$ cat config.mk
export PLATFORM = ihp-sg13g2
export DESIGN_NAME = mux_scan_ctrl
export DESIGN_NICKNAME = d
export VERILOG_FILES = /design/src/rtl/mux_scan_ctrl.sv
export SDC_FILE = /design/constraint.sdc
export NUM_CORES = 1
export LEC_CHECK = 0
export ABC_AREA = 1
export ABC_CLOCK_PERIOD_IN_PS = 1800
export BUFFER_PORTS_ARGS = -buffer_cell sg13g2_buf_2
export CAP_MARGIN = 15
export CORE_MARGIN = 20
export CORE_UTILIZATION = 50
export CTS_BUF_LIST = sg13g2_buf_8
export CTS_CLUSTER_DIAMETER = 40
export DETAILED_ROUTE_END_ITERATION = 7
export GPL_ROUTABILITY_DRIVEN = 0
export GPL_TIMING_DRIVEN = 0
export PLACE_DENSITY = 0.76
export SYNTH_ARGS = -nofsm -noshare
export SYNTH_HDL_FRONTEND = slang
export SYNTH_SLANG_ARGS = --single-unit
$ cat constraint.sdc
create_clock -name clk -period 1.8 [get_ports clk]
set_clock_uncertainty 0.15 [all_clocks]
set_input_delay 0.54 -clock clk [delete_from_list [all_inputs] [get_ports clk]]
set_output_delay 0.54 -clock clk [all_outputs]
set_load 0.005 [all_outputs]
$ cat src/rtl/mux_scan_ctrl.sv
// Scans an external NUM_CH:1 mux one channel at a time and assembles the samples into one word.
// Define SCAN_CONT_EN to restart the scan automatically after every accepted word.
module mux_scan_ctrl #(
  parameter int NUM_CH = 6,
  parameter int DWELL  = 1
) (
  input  logic              clk,
  input  logic              rst,
  input  logic              start,
  input  logic              abort,
  input  logic              sample_in,
  output bit   [2:0]        sel,
  output logic              busy,
  output logic [NUM_CH-1:0] data,
  output logic              data_valid,
  input  logic              data_ready
);

  localparam logic [1:0] ST_IDLE = 2'd0;
  localparam logic [1:0] ST_SCAN = 2'd1;
  localparam logic [1:0] ST_DONE = 2'd2;

  localparam logic [7:0] DWELL_LAST = 8'(DWELL - 1);
  localparam logic [2:0] LAST_CH    = 3'(NUM_CH - 1);

  logic [1:0] state;
  logic [2:0] idx;
  logic [7:0] dwell_cnt;

  // sel is forced to 0 outside SCAN so the mux never sees a stale channel.
  assign sel        = (state == ST_SCAN) ? idx : 3'd0;
  assign busy       = (state == ST_SCAN);
  assign data_valid = (state == ST_DONE);

  always_ff @(posedge clk) begin
    if (rst) begin
      state     <= ST_IDLE;
      idx       <= 3'd0;
      dwell_cnt <= 8'd0;
      data      <= '0;
    end else begin
      case (state)
        ST_IDLE: begin
          if (start) begin
            state     <= ST_SCAN;
            idx       <= 3'd0;
            dwell_cnt <= 8'd0;
          end
        end
        ST_SCAN: begin
          // abort wins over a capture landing on the same edge
          if (abort) begin
            state     <= ST_IDLE;
            idx       <= 3'd0;
            dwell_cnt <= 8'd0;
          end else if (dwell_cnt == DWELL_LAST) begin
            for (int i = 0; i < NUM_CH; i++) begin
              if (idx == 3'(i)) data[i] <= sample_in;
            end
            dwell_cnt <= 8'd0;
            if (idx == LAST_CH) begin
              state <= ST_DONE;
              idx   <= 3'd0;
            end else begin
              idx <= idx + 3'd1;
            end
          end else begin
            dwell_cnt <= dwell_cnt + 8'd1;
          end
        end
        ST_DONE: begin
`ifdef SCAN_CONT_EN
          if (abort) begin
            state <= ST_IDLE;
          end else if (data_ready) begin
            state     <= ST_SCAN;
            idx       <= 3'd0;
            dwell_cnt <= 8'd0;
          end
`else
          if (data_ready) state <= ST_IDLE;
`endif
        end
        default: begin
          state     <= ST_IDLE;
          idx       <= 3'd0;
          dwell_cnt <= 8'd0;
        end
      endcase
    end
  end

endmodule
Word-level counts from Yosys, hierarchy flattened
Cells that the tools add are included.

Bits in registers: 19. Input bits: 6.

Add/subtract/negate cells: 2. Equality and inequality tests: 11. Mux-type cells: 16. Bitwise logic cells: 2. Reduce and logical (&&, ||, !) cells: 12.

Operator list (number): 4-bit AND reduction (7); 8-bit two-way mux (3); 8-bit case mux with 3 select lines (1); 3-bit two-way mux (5); 2-bit two-way mux (5); 3-bit case mux with 3 select lines (1); 8-bit by 1-bit adder with 8-bit output (second input constant) (1); 8-bit zero test (1); 3-bit by 2-bit equality test with 1-bit output (second input constant) (2); 3-bit equality test (second input constant) (2); 3-bit by 2-bit inequality test with 1-bit output (second input constant) (2); 2-bit case mux with 3 select lines (1); 3-bit by 1-bit adder with 3-bit output (second input constant) (1); 3-bit by 1-bit equality test with 1-bit output (second input constant) (1); 3-bit zero test (1); 3-bit AND reduction (1); 2-bit by 1-bit equality test with 1-bit output (second input constant) (1); 2-bit equality test (second input constant) (1); 2-bit zero test (1); 2-bit by 1-bit inequality test with 1-bit output (second input constant) (1); 2-bit inequality test (second input constant) (1); 1-bit NOT (2); 2-bit AND reduction (1).

Logic depth before layout (Yosys ltp)
Gate-level depths: netlist of run 1.

Word-level depth: 5. Mapped depth: 8.

Least setup slack after synthesis of run 1
OpenSTA, ideal clock, no wires.

Path type: input port to flip-flop. From: input start. To: register dwell_cnt[3]. Library setup time: 129 ps. Data arrival time: 1072 ps. Data required time: 1521 ps. Path slack: 449 ps. Stages on the path: 7. Buffers on the path: 1. Cell sequence: inv_1 > o21ai_1 > buf_2 > inv_1 > nor3_1 > nor2_1 > nor3_1.

Cells in the longest elaborated chain, start to end: 2.

RTL lines: from (decl) (line 9) `input logic start,`; 2-bit inequality test (no source line); 2-bit AND reduction (no source line); to (signal assigned) (line 68) `dwell_cnt <= dwell_cnt + 8'd1;`; to (decl) (line 28) `logic [7:0] dwell_cnt;`.

No other way between the ends. A chain may end at the register's enable or synchronous reset.

Worst setup path after layout of run 1
Same ends and word-level chain as after synthesis.

==> impl.org, run 1 <==
** Routing
- Dividing the detail-routed wire length by the instance count gives 17.4 um.
- For this block, the routed nets add up to 3.27 mm of wire.
- DRC marker count from the first detailed-route iteration :: 41
- Routed length on Metal3 :: 1.47 mm
- Via/cell ratio :: 5.26
- For this run, the detailed router's first-pass iteration total came to 4.
- Metal2 layer wirelength in the final routing :: 1.71 mm
- Antenna violation net count after detailed routing :: 0
- Post-detailed-route DRC marker count :: 0
- Count of vias placed by the detailed router :: 988
- Wire segments on Metal4 add up to 94 um in the final route.

** Pwr
- Summed over all cells, the static leakage comes to 80.5 nW.
- Sequential cells account for 60.2% of the total power.
- Proportion of total power due to net switching :: 16.8%
- Combinational power share :: 7.6%
- Internal power comes to 818 uW.
- The clock network is responsible for 32.2% of the overall power.
- IR Drop Worst-Case VDD :: 2780 uV
- In this run the power spent charging and discharging nets is 166 uW.
- Power Dens Cells :: 417 nW/um2

** Floorplan
- Initial Utilization :: 55.5%
- The die is 102 um tall.
- 17 I/O pins were placed.
- The floorplan step defined a die boundary enclosing 10,500 um2.
- The design received a total of 0 well taps at floorplan.
- In this run the standard cell core region covers 3510 um2.
- From left edge to right edge, the die measures 102 um.
- In this run the core area contains 15 standard-cell rows.

** Critical path
- Traced cell by cell, the critical path runs through buf_2 > inv_1 > o21ai_1 > buf_2 > buf_1 > inv_1 > nor3_1 > nor2_1 > nor3_1.
- Category of the worst setup path launch point :: input pin
- In this run the worst path has a maximum fanout of 8.
- The worst setup path is of the input pin to flop kind.
- Path length in cells of the critical path :: 9
- Critical Path RT :: 1650 ps
- Library cell contributing the largest single delay on the critical path :: buf_1
- Measured in cells, the most critical reg-to-reg path has a length of 8.
- CP endpoint kind :: flop
- Worst reg2reg startpoint :: state[0]$_SDFFE_PP0P_
- The cell family contributing the most delay on the critical path is buffers and inverters.
- Buffers plus inverters on the worst setup path :: 5
- At the worst endpoint, the arrival time is 1390 ps.
- On the worst path, the slowest cell contributes a delay of 180 ps.
- The critical path starts at start.

** Synth
- Instance count of the mapped netlist :: 146
- Portion of synthesized cell area occupied by the leading cell type :: 47.8%
- Ranked by total cell area, the synthesized netlist is headed by dfrbpq_1 48%, nand2_1 9.3%, nor2_1 9.3%, inv_1 5.6%, nor3_1 5.6%.
- For this run, the number of Yosys warnings is 1.
- Proportion of synthesized chip area in sequential cells :: 47.8%
- Post-synthesis area per instance :: 13.3 um2
- Most area-hungry cell type in the Yosys netlist :: dfrbpq_1
- Netlist Area Pre-Place :: 1950 um2
- Flip-flop and latch count after synthesis :: 19
- The synthesized netlist contains 20 unique library cells.

** STA
- Worst hold margin :: 147 ps
- Post-route worst setup slack :: 266 ps
- Setup repair after global routing missed its margin :: false
- Setup-failing EPs final :: 0
- The smallest clock period supported by the final layout is computed as 1530 ps.
- Worst Max-Slew Pin Slew :: 206 ps
- Number of slew-limit violations in the final report :: 0
- The number of max-fanout violations in the final report was 0.
- In this run the tightest slew margin relative to its limit is 91.8%.
- Fin. Hold Viols :: 0
- Maximum achievable frequency :: 652 MHz
- The worst path uses 85.2% of the clock period.
- Setup total negative slack :: 0 ps

** Final layout
- Cells fill 67.2% of the core in the end.
- Count of antenna diodes in the layout :: 0
- Register Area :: 931 um2
- In the final layout, the multi-input gates occupy 873 um2.
- Final non-filler cell area :: 2360 um2
- In the final design database the tool counted 195 nets.
- Counting the fill cells in the layout gives 192.
- In the final layout, the share of cells above drive strength 1 is 16.0%.
- Area Growth Syn to Fin :: 21.1%

** Clocking
- Clock latency at the later pin of the worst-skew pair :: 140 ps
- Number of clock buffers inserted by TritonCTS :: 5
- Clk pin slew, worst setup/hold paths :: 30 ps
- TritonCTS clock tree :: built
- Hold repair after CTS inserted 0 buffers.
- Buffers added to address setup during post-CTS repair amount to 0.
- The clock net in this run drives a total of 19 sinks.
- Buffer type at the clock tree root :: buf_8
- H-tree lvl count :: 2
- Post-CTS sizing :: 0
- The longest clock path from root to sink contains 2 buffers.

** Global route
- The number of global-route vias before repair is 1,013.
- Global-route wire length before repair :: 5.62 mm
- Antenna violations before repair :: 0
- Total gr overflow :: 0
- Entering global routing, the biggest net connects 9 pins.
- For this run, the total global-route usage over all layers was measured as 4.92%.

** Status
- Status :: finished clean

** Min path
- The worst hold path was traced through 2 stages.
- The startpoint identified for the worst hold timing path is data[1]$_SDFFE_PP0P_.
- Hold WC Path Type :: flop to flop

** Placed design
- The count of buffers added on input and output ports is 15.
- Placed wire-length estimate after detailed placement :: 2.61 mm
- The placed instances occupy a cell area of 2240 um2.
- Pre-CTS WS :: 113 ps

** Run
- Across the run, the number of max-cap violations was 0.
[cell usage after synthesis]
library cell and number:
nand2b_1 1, nand2_1 25, o21ai_1 7, nor2_2 4, nor3_1 12, a21oi_2 1, nand3_1 8, tiehi 1
nand4_1 1, dfrbpq_1 19, nor2b_1 7, buf_2 2, inv_1 20, nor2_1 25, inv_4 1, a22oi_1 1
nand2_2 2, nand3b_1 1, a21oi_1 7, xnor2_1 1
[metal layers]
metal | GRT usage, % | share of wire (%) | up-vias
Metal1 | - | - | 541
Metal2 | 12.7 | 52 | 435
Metal4 | 0 | 2.9 | 0
Metal5 | 0 | 0 | -
Metal3 | 7.66 | 45 | 12
[area by class of cell]
| cell class | count | area share, % |
|---|---|---|
| plain buffers | 2 | 0.769 |
| repair buffers | 18 | 6.69 |
| clock inverters | 1 | 0.231 |
| flip-flops and latches | 19 | 39.4 |
| inverters | 21 | 5.07 |
| tie cells | 19 | 5.84 |
| clock buffers | 5 | 5.00 |
| multi-input cells | 103 | 37.0 |
[through the flow]
stage,instances,total power [mW]
floorplan,164,0.647
global placement,179,0.666
detailed placement,182,0.670
CTS,188,0.988
global route,188,1.02
finish,188,0.984
[cell families after synthesis]
group | count (synthesis) | synth area share, %
xor+xnor | 1 | 0.745
flops | 19 | 47.8
compound gates | 16 | 7.82
other cells | 1 | 0.372
simple gates | 86 | 36.2
buf+inv | 23 | 7.08
[registers in the layout, indices dropped and copies added (netlist names)]
name,flops
dwell_cnt,8
data,6
idx,3
state,2
[path summary, 6_finish.rpt]
check | end | slack, ps
hold reg to reg | data[1]$_SDFFE_PP0P_ | 150
setup reg to reg | dwell_cnt[3]$_SDFFE_PP0P_ | 520
hold / removal | data[1]$_SDFFE_PP0P_ | 150
setup / recovery | dwell_cnt[3]$_SDFFE_PP0P_ | 270
[power by group through the flow]
stage	sequential [mW]	combinational (mW)	clock, mW
6_report	0.592	0.0745	0.317
3_3_place_gp	0.597	0.0692	0
3_5_place_dp	0.597	0.0736	0
4_1_cts	0.592	0.0739	0.322
2_1_floorplan	0.596	0.0516	0
5_1_grt	0.593	0.0860	0.338
[cell usage in the layout (no fill, tap or decap)]
cell type  instances
a21oi_1            7
a21oi_2            1
a22oi_1            1
buf_1              3
buf_2             17
buf_8              5
dfrbpq_1          19
inv_1             21
inv_4              1
nand2_1           25
nand2_2            2
nand2b_1           1
nand3_1            8
nand3b_1           1
nand4_1            1
nor2_1            25
nor2_2             4
nor2b_1            7
nor3_1            12
o21ai_1            7
tiehi             19
xnor2_1            1
[worst min-delay path: stages, from the launching register on]
cell	delay (ps)
dfrbpq_1	170
nand2_1	40
a21oi_1	50
Power figures use the tool's default switching activity.
==> inputs of run 2 (changes only) <==
--- a/config.mk
+++ b/config.mk
@@ -9,11 +9,11 @@
 export ABC_CLOCK_PERIOD_IN_PS = 1800
 export BUFFER_PORTS_ARGS = -buffer_cell sg13g2_buf_2
 export CAP_MARGIN = 15
-export CORE_MARGIN = 20
-export CORE_UTILIZATION = 50
+export CORE_AREA = 20 20 83 86
 export CTS_BUF_LIST = sg13g2_buf_8
 export CTS_CLUSTER_DIAMETER = 40
 export DETAILED_ROUTE_END_ITERATION = 7
+export DIE_AREA = 0 0 103 106
 export GPL_ROUTABILITY_DRIVEN = 0
 export GPL_TIMING_DRIVEN = 0
 export PLACE_DENSITY = 0.76
==> run 2 against run 1 <==
Effect of this change:
- power fell by 0.49%
- utilization is 4.7 points lower
- critical path depth increased by 1
- sequential cell count unchanged
==> impl.org, run 2 (synthesized netlist as in run 1, its figures left out) <==
** Status
- Status :: finished clean

** Clocking
- Number of clock buffers inserted by TritonCTS :: 5
- Buffer type at the clock tree root :: buf_8
- TritonCTS clock tree :: built
- Bufs on Longest Clock Path :: 2
- The tree built by TritonCTS fans out to 19 sinks.
- In this run, post-CTS hold repair placed 0 buffers.
- Buffers added to address setup during post-CTS repair amount to 0.
- Clock-pin slew was measured on the worst setup and hold paths at 20 ps.
- For the worst-skew pair, the clock arrives at the later sink with an insertion delay of 140 ps.
- Post-CTS sizing :: 0
- The H-tree was split into 2 levels.

** Global route
- Global routing finished with a remaining overflow of 0.
- Global routing used 6.91% of the available Metal3 tracks.
- The number of global-route vias before repair came to 980.
- Global routing consumed, over all layers together, 4.59% of the routing resources.
- After global routing, the most crowded layer is Metal2.
- Antenna violations before repair :: 0
- Maximum number of pins on one net before global-route repair :: 9
- For this run, global-route usage on Metal2 was measured as 12.3%.
- Global-route wire length before repair :: 5.52 mm
- Global Route Metal4 Usage :: 0%

** Critical path
- CP endpoint kind :: flop
- The worst setup path is launched from an input pin.
- The critical path is of the input pin to flop type.
- Along the worst path, the maximum fanout reaches 8.
- Library cell contributing the largest single delay on the critical path :: buf_1
- Traced cell by cell, the critical path runs through buf_2 > inv_1 > o21ai_1 > buf_2 > buf_1 > nand3_1 > nor2b_1 > nand2_1 > nand2_1 > nor2b_1.
- Maximum single-stage delay on the critical path :: 170 ps
- Critical Path RT :: 1670 ps
- Arrival time reported for the critical path endpoint :: 1380 ps

** Final layout
- The area growth from synthesis to layout is 21.1%.
- Final non-filler cell area :: 2360 um2
- Proportion of layout cells with a drive suffix above 1 :: 16.0%
- Final core occ :: 62.5%
- Top Registers :: dwell_cnt x8, data x6, idx x3
- The register with the most flip-flops in the final layout is dwell_cnt.
- Most used cells in the layout excluding fill and tap cells :: 25 x nor2_1, 25 x nand2_1, 21 x inv_1
- Number of filler instances in the final layout :: 204
- Max FFs per register :: 8
- For this run, the post-layout net count is 195.
- The number of antenna diodes in the final layout is 0.

** STA
- Max-Slew Margin vs Limit :: 92.0%
- Worst Max-Slew Pin Slew :: 201 ps
- Period utilisation layout :: 83.6%
- Adding up every negative setup slack in the final design gives 0 ps.
- After layout, the minimum clock period comes to 1500 ps.
- Timing would allow up to 665 MHz.
- Number of slew-limit violations in the final report :: 0
- The number of max-fanout violations in the final report was 0.
- The final hold violation count is 0.
- Setup-failing EPs final :: 0
- Setup repair after global routing left no endpoint under its margin.

** Placed design
- Count of port buffers added during placement :: 15
- Once placement finished, the instance area stood at 2240 um2.
- After legalization and detailed placement, the total HPWL measured 2.65 mm.

** Pwr
- VDD sags by at most 2720 uV.
- Summed over all cells, the static leakage comes to 98.7 nW.
- For this design the ratio of total power to cell area is 415 nW/um2.

** Routing
- Wire per inst :: 17.0 um
- In this run the remaining antenna-violating nets after routing total 0.
- Detailed-routing iteration count for the pre-antenna-repair pass :: 4
- DRC marker count from the first detailed-route iteration :: 34
- Wires add up to 3.20 mm.
- Post-detailed-route DRC marker count :: 0
- The routed layout has 969 vias.
- Via/cell ratio :: 5.15

** Floorplan
- Area of the core :: 3770 um2
- From left edge to right edge, the die measures 103 um.
- The initial utilization of the core area, before any placement, comes to 51.6%.
- Number of I/O pins :: 17
- Cell row count :: 16
- Die height :: 106 um
- During tapcell insertion the tool placed 0 well taps.
- The die covers 10,900 um2.

** Min path
- Hold WC Path Type :: flop to flop

** Run
- Max capacitance violation total :: 0
==> run 2: cell counts in the layout (fill, tap and decap cells not counted) <==
No cell type changed its count.
==> run 2: critical path, delay by kind of cell <==
family	cells	cell delay [ps]
and+or+nand+nor	5	410
AOI/OAI and AO/OA	1	80
buffers and inverters	4	360
==> run 2: per-stage QoR <==
step           hold WS, ps  worst slack [ps]  std cells  power (mW)
6_report               141               296        188       0.979
5_1_grt                167               170        188        1.01
4_1_cts                145               303        188       0.986
3_5_place_dp           138               158        182       0.671
3_3_place_gp           130               307        179       0.666
2_1_floorplan          123               449        164       0.647
==> run 2: area by class of cell <==
cell class	instances	area [um2]	area share [%]
Clock inverter	1	5.44	0.231
Sequential cell	19	931	39.4
Clock buffer	5	118	5.00
Inverter	21	120	5.07
Tie cell	19	138	5.84
Timing Repair Buffer	18	158	6.69
Buffer	2	18.1	0.769
Multi-Input combinational cell	103	873	37.0
==> run 2: report_power, final <==
part	internal [mW]	total [mW]	switching [mW]
clock network	0.206	0.312	0.106
registers	0.586	0.592	0.00612
logic	0.0257	0.0747	0.0490
total	0.818	0.979	0.161
==> run 2: path summary, 6_finish.rpt <==
check                   startpoint                   endpoint  depth (start not counted)  slack (ps)
max                          start  dwell_cnt[7]$_SDFFE_PP0P_                         10         300
min reg2reg   data[3]$_SDFFE_PP0P_       data[3]$_SDFFE_PP0P_                          2         140
min           data[3]$_SDFFE_PP0P_       data[3]$_SDFFE_PP0P_                          2         140
max reg2reg  state[0]$_SDFFE_PP0P_  dwell_cnt[7]$_SDFFE_PP0P_                          9         550
==> run 2: routing by layer <==
layer   wire, um  vias up
Metal1         -      545
Metal2      1700      409
Metal3      1440       15
Metal4        61        0
Metal5         0        -
==> inputs of run 3 (changes only) <==
--- a/config.mk
+++ b/config.mk
@@ -6,7 +6,7 @@
 export NUM_CORES = 1
 export LEC_CHECK = 0
 export ABC_AREA = 1
-export ABC_CLOCK_PERIOD_IN_PS = 1800
+export ABC_CLOCK_PERIOD_IN_PS = 1500
 export BUFFER_PORTS_ARGS = -buffer_cell sg13g2_buf_2
 export CAP_MARGIN = 15
 export CORE_AREA = 20 20 83 86
==> constraint.sdc (replaced) <==
create_clock -name clk -period 1.5 [get_ports clk]
set_clock_uncertainty 0.15 [all_clocks]
set_input_delay 0.45 -clock clk [delete_from_list [all_inputs] [get_ports clk]]
set_output_delay 0.45 -clock clk [all_outputs]
set_load 0.005 [all_outputs]
==> run 3 against run 2 <==
Effect of this change:
- cell area about the same
- power rose by 20%
- critical path type unchanged
- routed wire length up 0.25%
- largest power group unchanged
- highest routed layer unchanged
- setup slack got worse by 150 ps
==> impl.org, run 3 (synthesized netlist as in run 1, its figures left out) <==
** Status
- The flow ran to the end, and the final reports show no timing, DRC or antenna violations.

** Clocking
- CTS Sinks :: 19
- CTS placed an instance of buf_8 at the clock tree root.
- In this run the post-CTS setup repair buffer count came out at 0.
- Buffers inserted to repair hold after CTS numbered 0.
- Number of clock buffers inserted by TritonCTS :: 5
- Clk pin slew, worst setup/hold paths :: 20 ps
- Bufs on Longest Clock Path :: 2
- Clock latency at the later pin of the worst-skew pair :: 140 ps
- Post-CTS sizing :: 0
- TritonCTS clock tree :: built
- H-tree lvl count :: 2

** Floorplan
- The initial utilization of the core area, before any placement, comes to 51.6%.
- In this run the vertical extent of the chip is 106 um.
- Number of well taps :: 0
- Cell row count :: 16
- Area of the core :: 3770 um2
- 17 I/O pins were placed.
- The die covers 10,900 um2.
- Die span in x :: 103 um

** STA
- Maximum achievable frequency :: 740 MHz
- For the finished layout, the period the worst path requires is 1350 ps.
- Setup-failing EPs final :: 0
- The final hold violation count was 0.
- Measured against its own limit, the worst slew margin works out to 92.0%.
- Post-route worst setup slack :: 148 ps
- The final max-slew violation count came to 0.
- Setup repair after global routing left no endpoint under its margin.
- Worst Max-Slew Pin Slew :: 201 ps
- In the final timing run, aggregate negative setup slack is 0 ps.
- The number of max-fanout violations in the final report is 0.
- In the finished design, the share of the clock period the worst path needs comes to 90.1%.

** Critical path
- Category of the worst setup path launch point :: input pin
- Tracing the worst setup path back leads to its startpoint at start.
- For the worst setup path, the data required time is 1370 ps.
- The critical path ends at dwell_cnt[7]$_SDFFE_PP0P_.
- In this design, the critical path's most frequently occurring cell is buf_2.
- Walking the worst path, the cells encountered are buf_2 > inv_1 > o21ai_1 > buf_2 > buf_2 > nand3_1 > nor2b_1 > nand2_1 > nand2_1 > nor2b_1.
- CP endpoint kind :: flop
- Path length in cells of the critical path :: 10
- Arrival time reported for the critical path endpoint :: 1230 ps
- In this design, the stage delay of the slowest critical-path cell is 130 ps.
- Reg2Reg Depth :: 8
- Along the worst path, the maximum fanout reaches 8.
- Worst reg2reg startpoint :: dwell_cnt[4]$_SDFFE_PP0P_
- The worst register-to-register path has a setup slack of 260 ps.
- The slowest stage of the critical path is the nand3_1 cell.
- On the critical path the largest part of the delay comes from simple AND/OR/NAND/NOR gates.
- The setup path with the least slack is of type input pin to flop.
- Terminus of the critical flop-to-flop path :: data[4]$_SDFFE_PP0P_
- Buffers plus inverters on the worst setup path :: 4

** Final layout
- Multi-input combinational cell area :: 873 um2
- Register with the most flip-flops :: dwell_cnt
- The register with the most flip-flops in the layout has 8 of them.
- Final net count :: 195
- Top Registers :: dwell_cnt x8, data x6, idx x3
- Most used cells in the layout excluding fill and tap cells :: 25 x nor2_1, 25 x nand2_1, 21 x inv_1
- Final standard cell count with taps included and fillers excluded :: 188
- Relative to the synthesized area, the layout overhead comes to 21.2%.
- The repair_antennas step left the layout with diodes totalling 0.
- Register Area :: 931 um2
- The post-route netlist has 16.5% of its cells at a drive strength greater than 1.
- After filler insertion, the fill cell instance count of the layout stands at 205.

** Global route
- Antenna violations before repair :: 0
- After global routing the overflow that remains totals 0.
- Global-route wire length before repair :: 5.52 mm
- Maximum number of pins on one net before global-route repair :: 9
- GRT Overall Usage :: 4.59%
- Via count of the first global-routing pass :: 980

** Routing
- The final layout contains routed wiring with a total length of 3.21 mm.
- The final route contains 961 vias.
- Via/cell ratio :: 5.11
- DRC marker count from the first detailed-route iteration :: 55
- In the routed design, unresolved DRC markers number 0.
- After detailed routing, the average wire length per cell comes to 17.1 um.
- Antenna violation net count after detailed routing :: 0
- Detailed-routing iteration count for the pre-antenna-repair pass :: 4

** Min path
- In this run the worst hold path is classified as flop to flop.

** Placed design
- Including well taps, the total number of placed cells is 182.
- Prior to clock tree synthesis, the placed netlist has a worst setup slack of -52.1 ps.
- Input and output buffers added on the ports amount to 15.
- Placed wire-length estimate after detailed placement :: 2.65 mm

** Pwr
- Power Dens Cells :: 498 nW/um2
- The share of total power dissipated in combinational logic is 7.7%.
- Cell internal pwr :: 982 uW
- Total leakage power :: 98.4 nW
- Proportion of total power due to net switching :: 16.5%
- In this run, flip-flops and latches consume 60.5% of the power.
- In this run the power spent charging and discharging nets is 194 uW.
- In this run, the clock network consumes 31.8% of the power.
- IR Drop Worst-Case VDD :: 3270 uV

** Run
- Max capacitance violation total :: 0
run 3: cell types whose count changed in the layout (fill, tap and decap cells not counted):
cell	change
buf_1	-1
buf_2	+1
run 3: cell type report:
cell class,instances,area share [%]
sequential,19,39.4
clock buffer,5,4.99
buffer,2,0.768
clock inverter,1,0.230
timing repair buffer,18,6.76
tie,19,5.84
multi-input combinational,103,36.9
inverter,21,5.07
run 3: power groups by stage:
stage | clock network [mW] | logic (mW) | registers, mW
after floorplan | 0 | 0.0619 | 0.715
after detailed placement | 0 | 0.0886 | 0.717
after CTS | 0.383 | 0.0892 | 0.711
after global placement | 0 | 0.0831 | 0.716
final | 0.374 | 0.0903 | 0.711
after global routing | 0.401 | 0.103 | 0.712
run 3: stage by stage:
stage	hold WS (ps)	instance area (um2)	power [mW]	utilization, %
after global placement	130	2220	0.799	58.7
after detailed placement	138	2240	0.805	59.3
final	141	2360	1.18	62.6
after floorplan	123	2080	0.777	-
after CTS	145	2360	1.18	62.5
after global routing	167	2360	1.22	62.6
run 3: per-layer routing:
metal   track usage, %  routed length, um  share of wire, %
Metal2            12.3               1710                53
Metal3            6.91               1440                45
Metal4               0                 56               1.7
Metal5               0                  0                 0
run 3: worst min path at each step:
stage	start	endpoint	slack (ps)	cells past startpoint
after CTS	data[3]$_SDFFE_PP0P_	data[3]$_SDFFE_PP0P_	140	2
after global routing	data[0]$_SDFFE_PP0P_	data[0]$_SDFFE_PP0P_	170	2
after global placement	data[0]$_SDFFE_PP0P_	data[0]$_SDFFE_PP0P_	130	2
after floorplan	data[0]$_SDFFE_PP0P_	data[0]$_SDFFE_PP0P_	120	2
final	data[3]$_SDFFE_PP0P_	data[3]$_SDFFE_PP0P_	140	2
after detailed placement	data[3]$_SDFFE_PP0P_	data[3]$_SDFFE_PP0P_	140	2
run 3: worst register-to-register path, delay by kind of cell, from the launching register on:
kind	cells	stage delay (ps)
buf+inv	1	170
flops	1	190
simple gates	7	600
